## src/rtl/uart_pkg.sv

```systemverilog
// Shared definitions for the UART transmit-side blocks.
package uart_pkg;

    localparam int UART_DATA_W = 8;

    typedef enum logic [1:0] {
        IDLE,
        ISSUE,
        WAIT_BUSY,
        WAIT_DONE
    } arb_state_t;

endpackage

```

## src/rtl/rr_pick.sv

```systemverilog
// Combinational round-robin picker: first eligible request at or after ptr, wrapping modulo N.
module rr_pick #(
    parameter int N = 4,
    localparam int IW = $clog2(N)
) (
    input  logic [N-1:0]  req,
    input  logic [IW-1:0] ptr,
    input  logic [N-1:0]  mask,
    output logic          valid,
    output logic [IW-1:0] winner
);

    logic [N-1:0]  eligible;
    logic [IW-1:0] idx;

    assign eligible = req & mask;

    // Scan from the farthest offset down so the closest hit to ptr is the one that sticks.
    always_comb begin
        valid  = 1'b0;
        winner = '0;
        idx    = '0;
        for (int k = N - 1; k >= 0; k--) begin
            idx = IW'((int'(ptr) + k) % N);
            if (eligible[idx]) begin
                valid  = 1'b1;
                winner = idx;
            end
        end
    end

endmodule

```

## src/rtl/uart_tx_arbiter.sv

```systemverilog
// Round-robin arbiter sharing one uart_tx among N byte-stream requesters, with a
// per-message lock so that multi-byte messages are never interleaved.
module uart_tx_arbiter
    import uart_pkg::*;
#(
    parameter int N      = 4,
    parameter int DATA_W = UART_DATA_W,
    localparam int IW    = $clog2(N)
) (
    input  logic                clk,
    input  logic                rst,
    input  logic [N-1:0]        req,
    input  logic [N*DATA_W-1:0] req_data,
    input  logic [N-1:0]        req_last,
    output logic [N-1:0]        ack,
    output logic [IW-1:0]       grant_id,
    output logic                locked,
    output logic                tx_send,
    output logic [DATA_W-1:0]   tx_data,
    input  logic                tx_busy
);

    arb_state_t    state, state_next;
    logic [IW-1:0] ptr;
    logic [IW-1:0] ptr_after;
    logic [IW-1:0] pick_id;
    logic          pick_valid;
    logic          capture;
    logic          last_flag;
    logic [N-1:0]  grant_onehot;
    logic [N-1:0]  lock_mask;

    assign grant_onehot = N'(1) << grant_id;
    assign lock_mask    = locked ? grant_onehot : '1;
    assign ptr_after    = (int'(grant_id) == N - 1) ? '0 : grant_id + IW'(1);

    rr_pick #(.N(N)) u_pick (
        .req    (req),
        .ptr    (ptr),
        .mask   (lock_mask),
        .valid  (pick_valid),
        .winner (pick_id)
    );

    assign tx_send = (state == ISSUE);
    assign ack     = tx_send ? grant_onehot : '0;

    // tx_busy gates arbitration so a frame left running across a reset is never overrun.
    always_comb begin
        state_next = state;
        capture    = 1'b0;
        unique case (state)
            IDLE: begin
                if (!tx_busy && pick_valid) begin
                    capture    = 1'b1;
                    state_next = ISSUE;
                end
            end
            ISSUE:     state_next = WAIT_BUSY;
            WAIT_BUSY: if (tx_busy) state_next = WAIT_DONE;
            WAIT_DONE: if (!tx_busy) state_next = IDLE;
            default:   state_next = IDLE;
        endcase
    end

    always_ff @(posedge clk) begin
        if (rst) begin
            state     <= IDLE;
            ptr       <= '0;
            grant_id  <= '0;
            locked    <= 1'b0;
            tx_data   <= '0;
            last_flag <= 1'b0;
        end else begin
            state <= state_next;
            if (capture) begin
                grant_id  <= pick_id;
                tx_data   <= req_data[int'(pick_id) * DATA_W +: DATA_W];
                last_flag <= req_last[pick_id];
            end
            if (state == ISSUE) begin
                locked <= ~last_flag;
            end
            // Only a completed message hands priority on; a locked owner keeps ptr still.
            if (state == WAIT_DONE && !tx_busy && last_flag) begin
                ptr <= ptr_after;
            end
        end
    end

endmodule
```

## config.mk

```make
export PLATFORM = asap7
export DESIGN_NAME = uart_tx_arbiter
export DESIGN_NICKNAME = d
export VERILOG_FILES = /design/src/rtl/uart_pkg.sv /design/src/rtl/rr_pick.sv /design/src/rtl/uart_tx_arbiter.sv
export SDC_FILE = /design/constraint.sdc
export NUM_CORES = 1
export LEC_CHECK = 0
export ABC_AREA = 1
export BUFFER_PORTS_ARGS = -buffer_cell BUFx2_ASAP7_75t_R
export CORE_ASPECT_RATIO = 1.2
export CORE_MARGIN = 1.5
export CORE_UTILIZATION = 40
export CORNER = TC
export DETAILED_ROUTE_END_ITERATION = 8
export PLACE_DENSITY = 0.67
export SLEW_MARGIN = 20
export SYNTH_ARGS = -nofsm -noshare
export SYNTH_HDL_FRONTEND = slang
export SYNTH_SLANG_ARGS = --single-unit
```

## constraint.sdc

```tcl
# times in ps, capacitances in fF
create_clock -name clk -period 308 [get_ports clk]
set_clock_uncertainty 5 [all_clocks]
set_input_delay 46.2 -clock clk [delete_from_list [all_inputs] [get_ports clk]]
set_output_delay 46.2 -clock clk [all_outputs]
set_load 2 [all_outputs]
```

==> results.sh, run 1 <==
export IMPL_status="finished with violations"
export IMPL_violations="setup timing"
export IMPL_fin_nets=361
export IMPL_coreArea_um2=60.1
export IMPL_criticalPathCategory="flip-flop to flip-flop"
export IMPL_diodes=0
export IMPL_hold_start="req_data[24]"
export IMPL_rsz0062_at_grt="yes"
export IMPL_avgSynthCellArea_um2=0.115
export IMPL_top_usage_layer="M3"
export IMPL_final_period_utilization=1.09
export IMPL_ir_worst_vdd_mv=1.77
export IMPL_overflow=0
export IMPL_finalCriticalPeriod_ps=335
export IMPL_drtAntennaViolNets=0
export IMPL_die_area_um2=119
export IMPL_cp_arrival_ps=361
export IMPL_postSynthCellCount=218
export IMPL_yosys_cell_types_count=28
export IMPL_drive_above_1_share=0.492
export IMPL_cts_root_buf="BUFx2"
export IMPL_ioPinCount=59
export IMPL_dp_hpwl_um=500
export IMPL_die_w_um=10.2
export IMPL_wl_per_cell_um=1.52
export IMPL_synthesis_nets=261
export IMPL_ys_top_cells_by_area="DFFHQNx1, AOI21x1, NAND3x1, OAI21x1, AO21x1"
export IMPL_finalSetupViolations=10
export IMPL_clk_latency_ps=44
export IMPL_powerDensity_mw_per_mm2=6890
export IMPL_startpoint_type="flip-flop"
export IMPL_required_ps=334
export IMPL_io_buffers=58
export IMPL_wirelength_um=577
export IMPL_hold_depth=3
export IMPL_grt_util_m2=0.121
export IMPL_finalSetupTns_ps=-224
export IMPL_worstMarginPinSlew_ps=67.9
export IMPL_area_growth_pct=39.1
export IMPL_final_cell_mix="BUFx2, BUFx3, AOI21x1"
export IMPL_cts_clk_slew_worst_paths_ps=29
export IMPL_hold_path_class="input pin to flip-flop"
export IMPL_timing_rr_start="grant_id[0]"
export IMPL_via_count=2147
export IMPL_path_max_fanout=6
export IMPL_drc=0
export IMPL_yosysWarnings=1
export IMPL_synth_area_um2=25.0
export IMPL_yosys_area_top_type_share=0.186
export IMPL_finalHoldViolations=0
export IMPL_dr_pass1_iters=2
export IMPL_ys_seq_area_frac=0.186
export IMPL_slew_headroom=0.788
export IMPL_cts_buffers=3
export IMPL_grt_util_m4=0.0304
export IMPL_r2r_slack_ps=-27
export IMPL_gp_congestion=0.526
export IMPL_grt_max_degree=13
export IMPL_max_clock_path_buffers=2
export IMPL_mostFrequentLayoutCell="BUFx2"
export IMPL_endpoint_kind="flip-flop"
export IMPL_max_freq_mhz=2990
export IMPL_num_fill_cells=365
export IMPL_min_to="tx_data[0]"
export IMPL_grt_usage=0.0605
export IMPL_cts_tree="built"
export IMPL_fin_cells=379
export IMPL_max_cap_violations=0
export IMPL_rows=31
export IMPL_via_per_inst=5.66
export IMPL_grt_pass1_vias=2114
export IMPL_worst_slack_ps=-26.6
export IMPL_synth_seq_cells=16
export IMPL_yosysTopAreaCell="DFFHQNx1"
export IMPL_grt_pass1_wl_um=936
export IMPL_p_leak_nw=33.3
export IMPL_cts_sinks=16
export IMPL_grt_use_m3=0.123
export IMPL_drtIter0Drc=39
export IMPL_reg2reg_to="last_flag"
export IMPL_reg2reg_depth=12
export IMPL_dpl_cell_count=366
export IMPL_slew_viol_final=0
export IMPL_fp_dieH_um=11.7
export IMPL_htree_levels=1
export IMPL_start_util=0.416
-- synthesized netlist by cell type (all sizes together) --
master	number
AND2	8
AND3	4
AO21	20
AOI21	31
AOI211	1
BUF	13
DFFHQN	16
INV	33
NAND2	18
NAND3	12
NOR2	24
NOR3	2
OA21	16
OA211	1
OAI21	16
OAI22	1
OR3	1
XNOR2	1
-- worst max-delay path by stage --
stage / from / to
floorplan: grant_id[0] / tx_data[0]
global placement: grant_id[0] / last_flag
detailed placement: grant_id[0] / tx_data[7]
CTS: grant_id[0] / tx_data[6]
global route: grant_id[0] / tx_data[5]
finish: grant_id[0] / last_flag
-- area by class of cell --
| cell class | count | area [µm²] | area share |
|---|---|---|---|
| inverters | 33 | 1.69 | 0.0486 |
| multi-input cells | 157 | 17.3 | 0.497 |
| clock buffers | 4 | 0.335 | 0.00964 |
| well taps | 62 | 1.81 | 0.0519 |
| repair buffers | 107 | 9.01 | 0.259 |
| flip-flops and latches | 16 | 4.67 | 0.134 |
-- state kept, by name (all words and copies together) (netlist names) --
| name | flops |
|---|---|
| last_flag | 1 |
| state | 2 |
| grant_id | 2 |
| ptr | 2 |
| tx_data | 8 |
| locked | 1 |
-- power breakdown --
group          internal, mW  switching, mW  total (mW)
registers            0.0709        0.00385      0.0748
clock network        0.0160         0.0202      0.0362
logic                0.0622         0.0667       0.129
-- critical path: stages, from the launching register on --
cell and delay, ps:
DFFHQNx1 58, BUFx6f 26, AOI21x1 19, BUFx3 24, OAI21x1 18, NAND2x1 12
AND2x2 27, AOI21x1 26, AND3x2 40, BUFx6f 20, OA21x2 22, NAND2x1 11
AOI21x1 12
-- cells by family (layout without fill, tap and decap cells) --
logic type,count (synthesis),count (layout),share of synthesized area
AO/OA/AOI/OAI,86,86,0.372
XOR/XNOR,1,1,0.00699
buffers and inverters,46,144,0.132
flip-flops,16,16,0.186
AND/OR/NAND/NOR,69,70,0.303
-- timing repair --
item,CTS,global route
endpoints found under the setup margin,10,12
hold buffers,0,0
cloned,1,0
setup buffers,5,3
gates resized for setup,2,3
pin swaps,11,4
-- metrics by stage --
stage	hold WS (ps)	power, mW	worst slack [ps]	utilization	cell area, µm²
floorplan	52.7	0.165	-25.3	-	25.1
global placement	61.1	0.199	-28.0	0.558	33.5
detailed placement	62.3	0.200	-33.1	0.558	33.5
CTS	14.6	0.239	-25.5	0.574	34.5
global route	12.9	0.249	-37.0	0.579	34.8
finish	15.3	0.240	-26.6	0.579	34.8
-- per-layer routing --
layer / wire (µm) / part of all wire
M4: 54 / 0.094
M2: 211 / 0.37
M6: 0 / 0
M7: 0 / 0
M3: 276 / 0.48
M5: 35 / 0.061
Power figures use the tool's default switching activity.
==> run 2, diff against run 1 <==
- CORE_ASPECT_RATIO: 1.2 -> unset
- CORE_UTILIZATION: 40 -> 35
- PLACE_DENSITY: 0.67 -> 0.6
==> run 2 against run 1 <==
The run still ends with setup timing unresolved; count of clock-buffer cells in the layout stayed put; via count fell by 2.6%; routed wire length rose by 1.6%; critical path depth is 1 higher; global-route usage shrank 0.54 points; critical path type unchanged; critical endpoint is now tx_data[1].
==> results.sh, run 2 (same netlist as run 1, synthesis figures left out) <==
export IMPL_hold_start="rst"
export IMPL_seq_power_share=0.317
export IMPL_p_comb_frac=0.522
export IMPL_max_cap_violations=0
export IMPL_violations="setup timing"
export IMPL_grt_usage=0.0551
export IMPL_finalHoldViolations=0
export IMPL_largest_register="tx_data"
export IMPL_power_total_mw=0.236
export IMPL_io_buffers=58
export IMPL_cts_clk_slew_worst_paths_ps=32
export IMPL_wirelength_um=586
export IMPL_area_growth_pct=35.5
export IMPL_endpoint_kind="flip-flop"
export IMPL_grt_pass1_wl_um=967
export IMPL_hold_depth=2
export IMPL_finalSetupViolations=10
export IMPL_reg2reg_depth=13
export IMPL_switching_share=0.389
export IMPL_overflow=0
export IMPL_startpoint_type="flip-flop"
export IMPL_criticalPathCategory="flip-flop to flip-flop"
export IMPL_wl_per_cell_um=1.61
export IMPL_gp_congestion=0.517
export IMPL_htree_levels=1
export IMPL_dp_hpwl_um=504
export IMPL_fin_nets=349
export IMPL_grt_pass1_vias=2032
export IMPL_critPathMaxStageDelay_ps=57
export IMPL_cp_cell_sequence="BUFx6f > AOI21x1 > NOR2x1 > NAND2x1 > AOI21x1 > NOR2x1 > AOI21x1 > NAND2x2 > BUFx6f > NAND3x1 > AOI21x1 > NOR2x1 > AOI21x1"
export IMPL_min_to="last_flag"
export IMPL_start_util=0.367
export IMPL_via_per_inst=5.73
export IMPL_cts_tree="built"
export IMPL_dr_pass1_iters=3
export IMPL_drc=0
export IMPL_drtAntennaViolNets=0
export IMPL_slew_viol_final=0
export IMPL_slowest_stage="DFFHQNx1"
export IMPL_p_leak_nw=32.0
export IMPL_p_clk_frac=0.161
export IMPL_p_int_mw=0.144
export IMPL_switchingPower_mw=0.0917
export IMPL_required_ps=338
export IMPL_powerDensity_mw_per_mm2=6960
export IMPL_cts_sinks=16
export IMPL_crit_path_frequent_cell="AOI21x1"
export IMPL_rsz0062_at_grt="yes"
export IMPL_r2r_slack_ps=-22
export IMPL_finalCriticalPeriod_ps=330
export IMPL_cts_root_buf="BUFx2"
export IMPL_drive_above_1_share=0.472
export IMPL_via_count=2092
export IMPL_max_clock_path_buffers=2
export IMPL_crit_start="grant_id[0]"
export IMPL_final_period_utilization=1.07
export IMPL_cts_buffers=3
export IMPL_die_w_um=11.5
export IMPL_diodes=0
export IMPL_cp_arrival_ps=360
export IMPL_worstMarginPinSlew_ps=67.0
export IMPL_num_fill_cells=380
export IMPL_drtIter0Drc=26
export IMPL_path_max_fanout=12
export IMPL_worst_slack_ps=-22.2
export IMPL_final_cell_mix="BUFx2, AOI21x1, BUFx3"
export IMPL_hold_path_class="input pin to flip-flop"
export IMPL_mostFrequentLayoutCell="BUFx2"
export IMPL_clk_latency_ps=45
export IMPL_die_area_um2=131
export IMPL_fp_dieH_um=11.5
export IMPL_largest_reg_flops=8
export IMPL_reg2reg_to="tx_data[1]"
export IMPL_slew_headroom=0.791
export IMPL_rows=30
export IMPL_coreArea_um2=68.2
export IMPL_ir_worst_vdd_mv=1.73
export IMPL_whs_ps=14.4
export IMPL_timing_rr_start="grant_id[0]"
export IMPL_ioPinCount=59
export IMPL_grt_max_degree=13
export IMPL_status="finished with violations"
export IMPL_max_freq_mhz=3030
## run 2: cell count changes in the layout (fill, tap and decap cells not counted)
cell     change
BUFx6f       +2
BUFx3       -13
NOR2x2       +1
AND3x2       -1
NAND2x2      -1
BUFx4f       -1
INVx2        -1
AND3x4       +1
INVx3        +1
## run 2: per-stage QoR
stage          worst slack, ps  cells  cell area [µm²]  utilization  TNS (ps)
6_report                 -22.2    365             33.9        0.497      -178
5_1_grt                  -36.6    365             33.9        0.497      -312
4_1_cts                  -23.0    364             33.6        0.492      -185
3_5_place_dp             -29.4    359             33.1        0.485      -231
3_3_place_gp             -26.1    359             33.1        0.485      -200
2_1_floorplan            -25.3    218             25.1            -      -158
## run 2: how the worst max path moves through the flow
stage | cells after the start | slack (ps) | to
after floorplan | 13 | -25 | tx_data[0]
after global placement | 11 | -26 | tx_data[0]
after detailed placement | 11 | -29 | tx_data[0]
after CTS | 13 | -23 | tx_data[1]
after global routing | 13 | -37 | tx_data[1]
final | 13 | -22 | tx_data[1]
## run 2: what timing repair did
action,CTS,global route
setup endpoints to repair,10,11
hold buffers,0,0
resized for setup,2,6
gates cloned,1,0
setup buffers,0,1
pin swaps,5,5
## run 2: cell type report
| class | instances | area, µm² | area share |
|---|---|---|---|
| Clock buffer | 4 | 0.335 | 0.00989 |
| Sequential cell | 16 | 4.67 | 0.138 |
| Inverter | 33 | 1.71 | 0.0503 |
| Multi-Input combinational cell | 157 | 17.4 | 0.513 |
| Tap cell | 60 | 1.75 | 0.0516 |
| Timing Repair Buffer | 95 | 8.05 | 0.237 |
## run 2: routing by layer
layer  track usage  vias to the layer above  routed length [µm]
M1               -                      889                   -
M2           0.118                     1078                 231
M3           0.108                       93                 274
M4          0.0212                       32                  45
M5          0.0207                        0                  35
M6               0                        0                   0
M7               0                        -                   0
## run 2: worst max-delay path: cells and delay by family, from the launching register on
kind | cells | cell delay (ps)
AOI/OAI and AO/OA | 5 | 89
buffers and inverters | 2 | 53
and+or+nand+nor | 6 | 111
DFF | 1 | 57
## run 2: power by group through the flow
| stage | combinational [mW] | sequential [mW] | clock (mW) |
|---|---|---|---|
| finish | 0.123 | 0.0748 | 0.0380 |
| global route | 0.129 | 0.0752 | 0.0397 |
| CTS | 0.122 | 0.0749 | 0.0376 |
| detailed placement | 0.121 | 0.0776 | 0 |
| global placement | 0.121 | 0.0776 | 0 |
| floorplan | 0.0881 | 0.0770 | 0 |
==> run 3, diff against run 2 <==
==> constraint.sdc (replaced) <==
# times in ps, capacitances in fF
create_clock -name clk -period 308 [get_ports clk]
set_clock_uncertainty 5 [all_clocks]
set_input_delay 15.4 -clock clk [delete_from_list [all_inputs] [get_ports clk]]
set_output_delay 15.4 -clock clk [all_outputs]
set_load 2 [all_outputs]
==> run 3 against run 2 <==
The run still ends with setup timing unresolved; largest power group unchanged; routed wire length is 1.2% higher; utilization is 1.5 points higher; final cell count is 3.3% higher.
==> results.sh, run 3 (same netlist as run 1, synthesis figures left out) <==
export IMPL_mostFrequentLayoutCell="BUFx2"
export IMPL_slowest_stage="DFFHQNx1"
export IMPL_drtIter0Drc=36
export IMPL_required_ps=346
export IMPL_die_area_um2=131
export IMPL_violations="setup timing"
export IMPL_largest_reg_flops=8
export IMPL_startpoint_type="flip-flop"
export IMPL_drtAntennaViolNets=0
export IMPL_finalCriticalPeriod_ps=332
export IMPL_timing_rr_start="grant_id[0]"
export IMPL_max_cap_violations=0
export IMPL_worstMarginPinSlew_ps=68.6
export IMPL_endpoint_kind="flip-flop"
export IMPL_critPathCapture="tx_data[7]"
export IMPL_die_w_um=11.5
export IMPL_cp_cell_sequence="BUFx6f > AOI21x1 > BUFx3 > OAI21x1 > NAND2x1 > AND2x2 > AOI21x1 > INVx2 > AO21x2 > AO21x1 > AOI21x1 > NOR2x2"
export IMPL_clk_latency_ps=45
export IMPL_overflow=0
export IMPL_slew_viol_final=0
export IMPL_crit_start="grant_id[0]"
export IMPL_cts_clk_slew_worst_paths_ps=31
export IMPL_cp_arrival_ps=370
export IMPL_ir_worst_vdd_mv=1.87
export IMPL_via_per_inst=5.67
export IMPL_grt_pass1_vias=2085
export IMPL_final_period_utilization=1.08
export IMPL_pre_cts_ws_ps=-28.1
export IMPL_path_max_fanout=8
export IMPL_hold_path_class="input pin to flip-flop"
export IMPL_r2r_slack_ps=-24
export IMPL_wirelength_um=593
export IMPL_rsz0062_at_grt="yes"
export IMPL_p_leak_nw=33.3
export IMPL_placement_cell_area_um2=32.8
export IMPL_via_count=2138
export IMPL_drive_above_1_share=0.495
export IMPL_reg2reg_to="tx_data[7]"
export IMPL_final_cell_mix="BUFx2, AOI21x1, BUFx3"
export IMPL_grt_usage=0.0548
export IMPL_cts_tree="built"
export IMPL_largest_register="tx_data"
export IMPL_htree_levels=1
export IMPL_cts_buffers=3
export IMPL_finalHoldViolations=0
export IMPL_fin_area_um2=34.9
export IMPL_drc=0
export IMPL_powerDensity_mw_per_mm2=6860
export IMPL_critPathMaxStageDelay_ps=58
export IMPL_io_buffers=58
export IMPL_fp_dieH_um=11.5
export IMPL_area_growth_pct=39.6
export IMPL_max_clock_path_buffers=2
export IMPL_coreArea_um2=68.2
export IMPL_whs_ps=1.17
export IMPL_fin_cells=377
export IMPL_start_util=0.367
export IMPL_power_total_mw=0.239
export IMPL_criticalPathCategory="flip-flop to flip-flop"
export IMPL_diodes=0
export IMPL_finalSetupViolations=10
export IMPL_cts_root_buf="BUFx2"
export IMPL_rows=30
export IMPL_grt_max_degree=13
export IMPL_fin_nets=361
export IMPL_cp_buffers_inverters=3
export IMPL_gp_congestion=0.509
export IMPL_grt_pass1_wl_um=965
export IMPL_max_freq_mhz=3010
export IMPL_dp_hpwl_um=501
export IMPL_dpl_cell_count=356
export IMPL_cts_sinks=16
export IMPL_crit_path_frequent_cell="AOI21x1"
export IMPL_worst_slack_ps=-24.3
export IMPL_dr_pass1_iters=2
export IMPL_status="finished with violations"
export IMPL_cp_num_cells=12
export IMPL_slew_headroom=0.785
export IMPL_ioPinCount=59
export IMPL_critical_path_top_delay_family="compound AO/OA/AOI/OAI gates"
export IMPL_wl_per_cell_um=1.57
export IMPL_reg2reg_depth=12
## run 3: through the flow
stage	utilization	setup TNS [ps]
after global placement	0.481	-202
final	0.512	-200
after detailed placement	0.481	-221
after floorplan	-	-158
after global routing	0.512	-314
after CTS	0.497	-185
## run 3: power by group
part,switching [mW],total [mW],internal (mW),leakage [nW]
registers,0.00395,0.0749,0.0709,3.59
logic,0.0668,0.128,0.0608,29.4
clock network,0.0210,0.0370,0.0160,0.341
## run 3: repair_timing
item	CTS	global route
hold buffers	7	3
setup buffers	1	5
gates resized for setup	2	7
pin swaps	1	6
endpoints found under the setup margin	10	11
gates cloned	1	0
endpoints found under the hold margin	9	2
## run 3: worst min-delay path by stage
stage,endpoint,from,slack (ps),depth (start not counted)
2_1_floorplan,tx_data[0],req_data[24],22,2
3_3_place_gp,tx_data[6],rst,39,2
3_5_place_dp,tx_data[4],rst,38,2
4_1_cts,tx_data[4],rst,0.5,3
5_1_grt,tx_data[4],rst,0.3,3
6_report,tx_data[4],rst,1,3
## run 3: cell type report
type                       instances  area (µm²)
tap                               60        1.75
fill                             385        33.3
clock buffer                       4       0.335
inverter                          33        1.69
timing repair buffer             107        9.04
multi-input combinational        157        17.5
sequential                        16        4.67
## run 3: routing by layer
layer	routed length, µm	share of wire	up-vias	global-route usage
M7	0	0	-	0
M5	41	0.069	2	0.0213
M6	0	0	0	0
M3	276	0.47	86	0.107
M2	232	0.39	1102	0.118
M4	42	0.071	36	0.0197
M1	-	-	912	-
## run 3: worst min-delay path: stages
cell and delay, ps:
BUFx2 13, BUFx2 27, AOI21x1 12
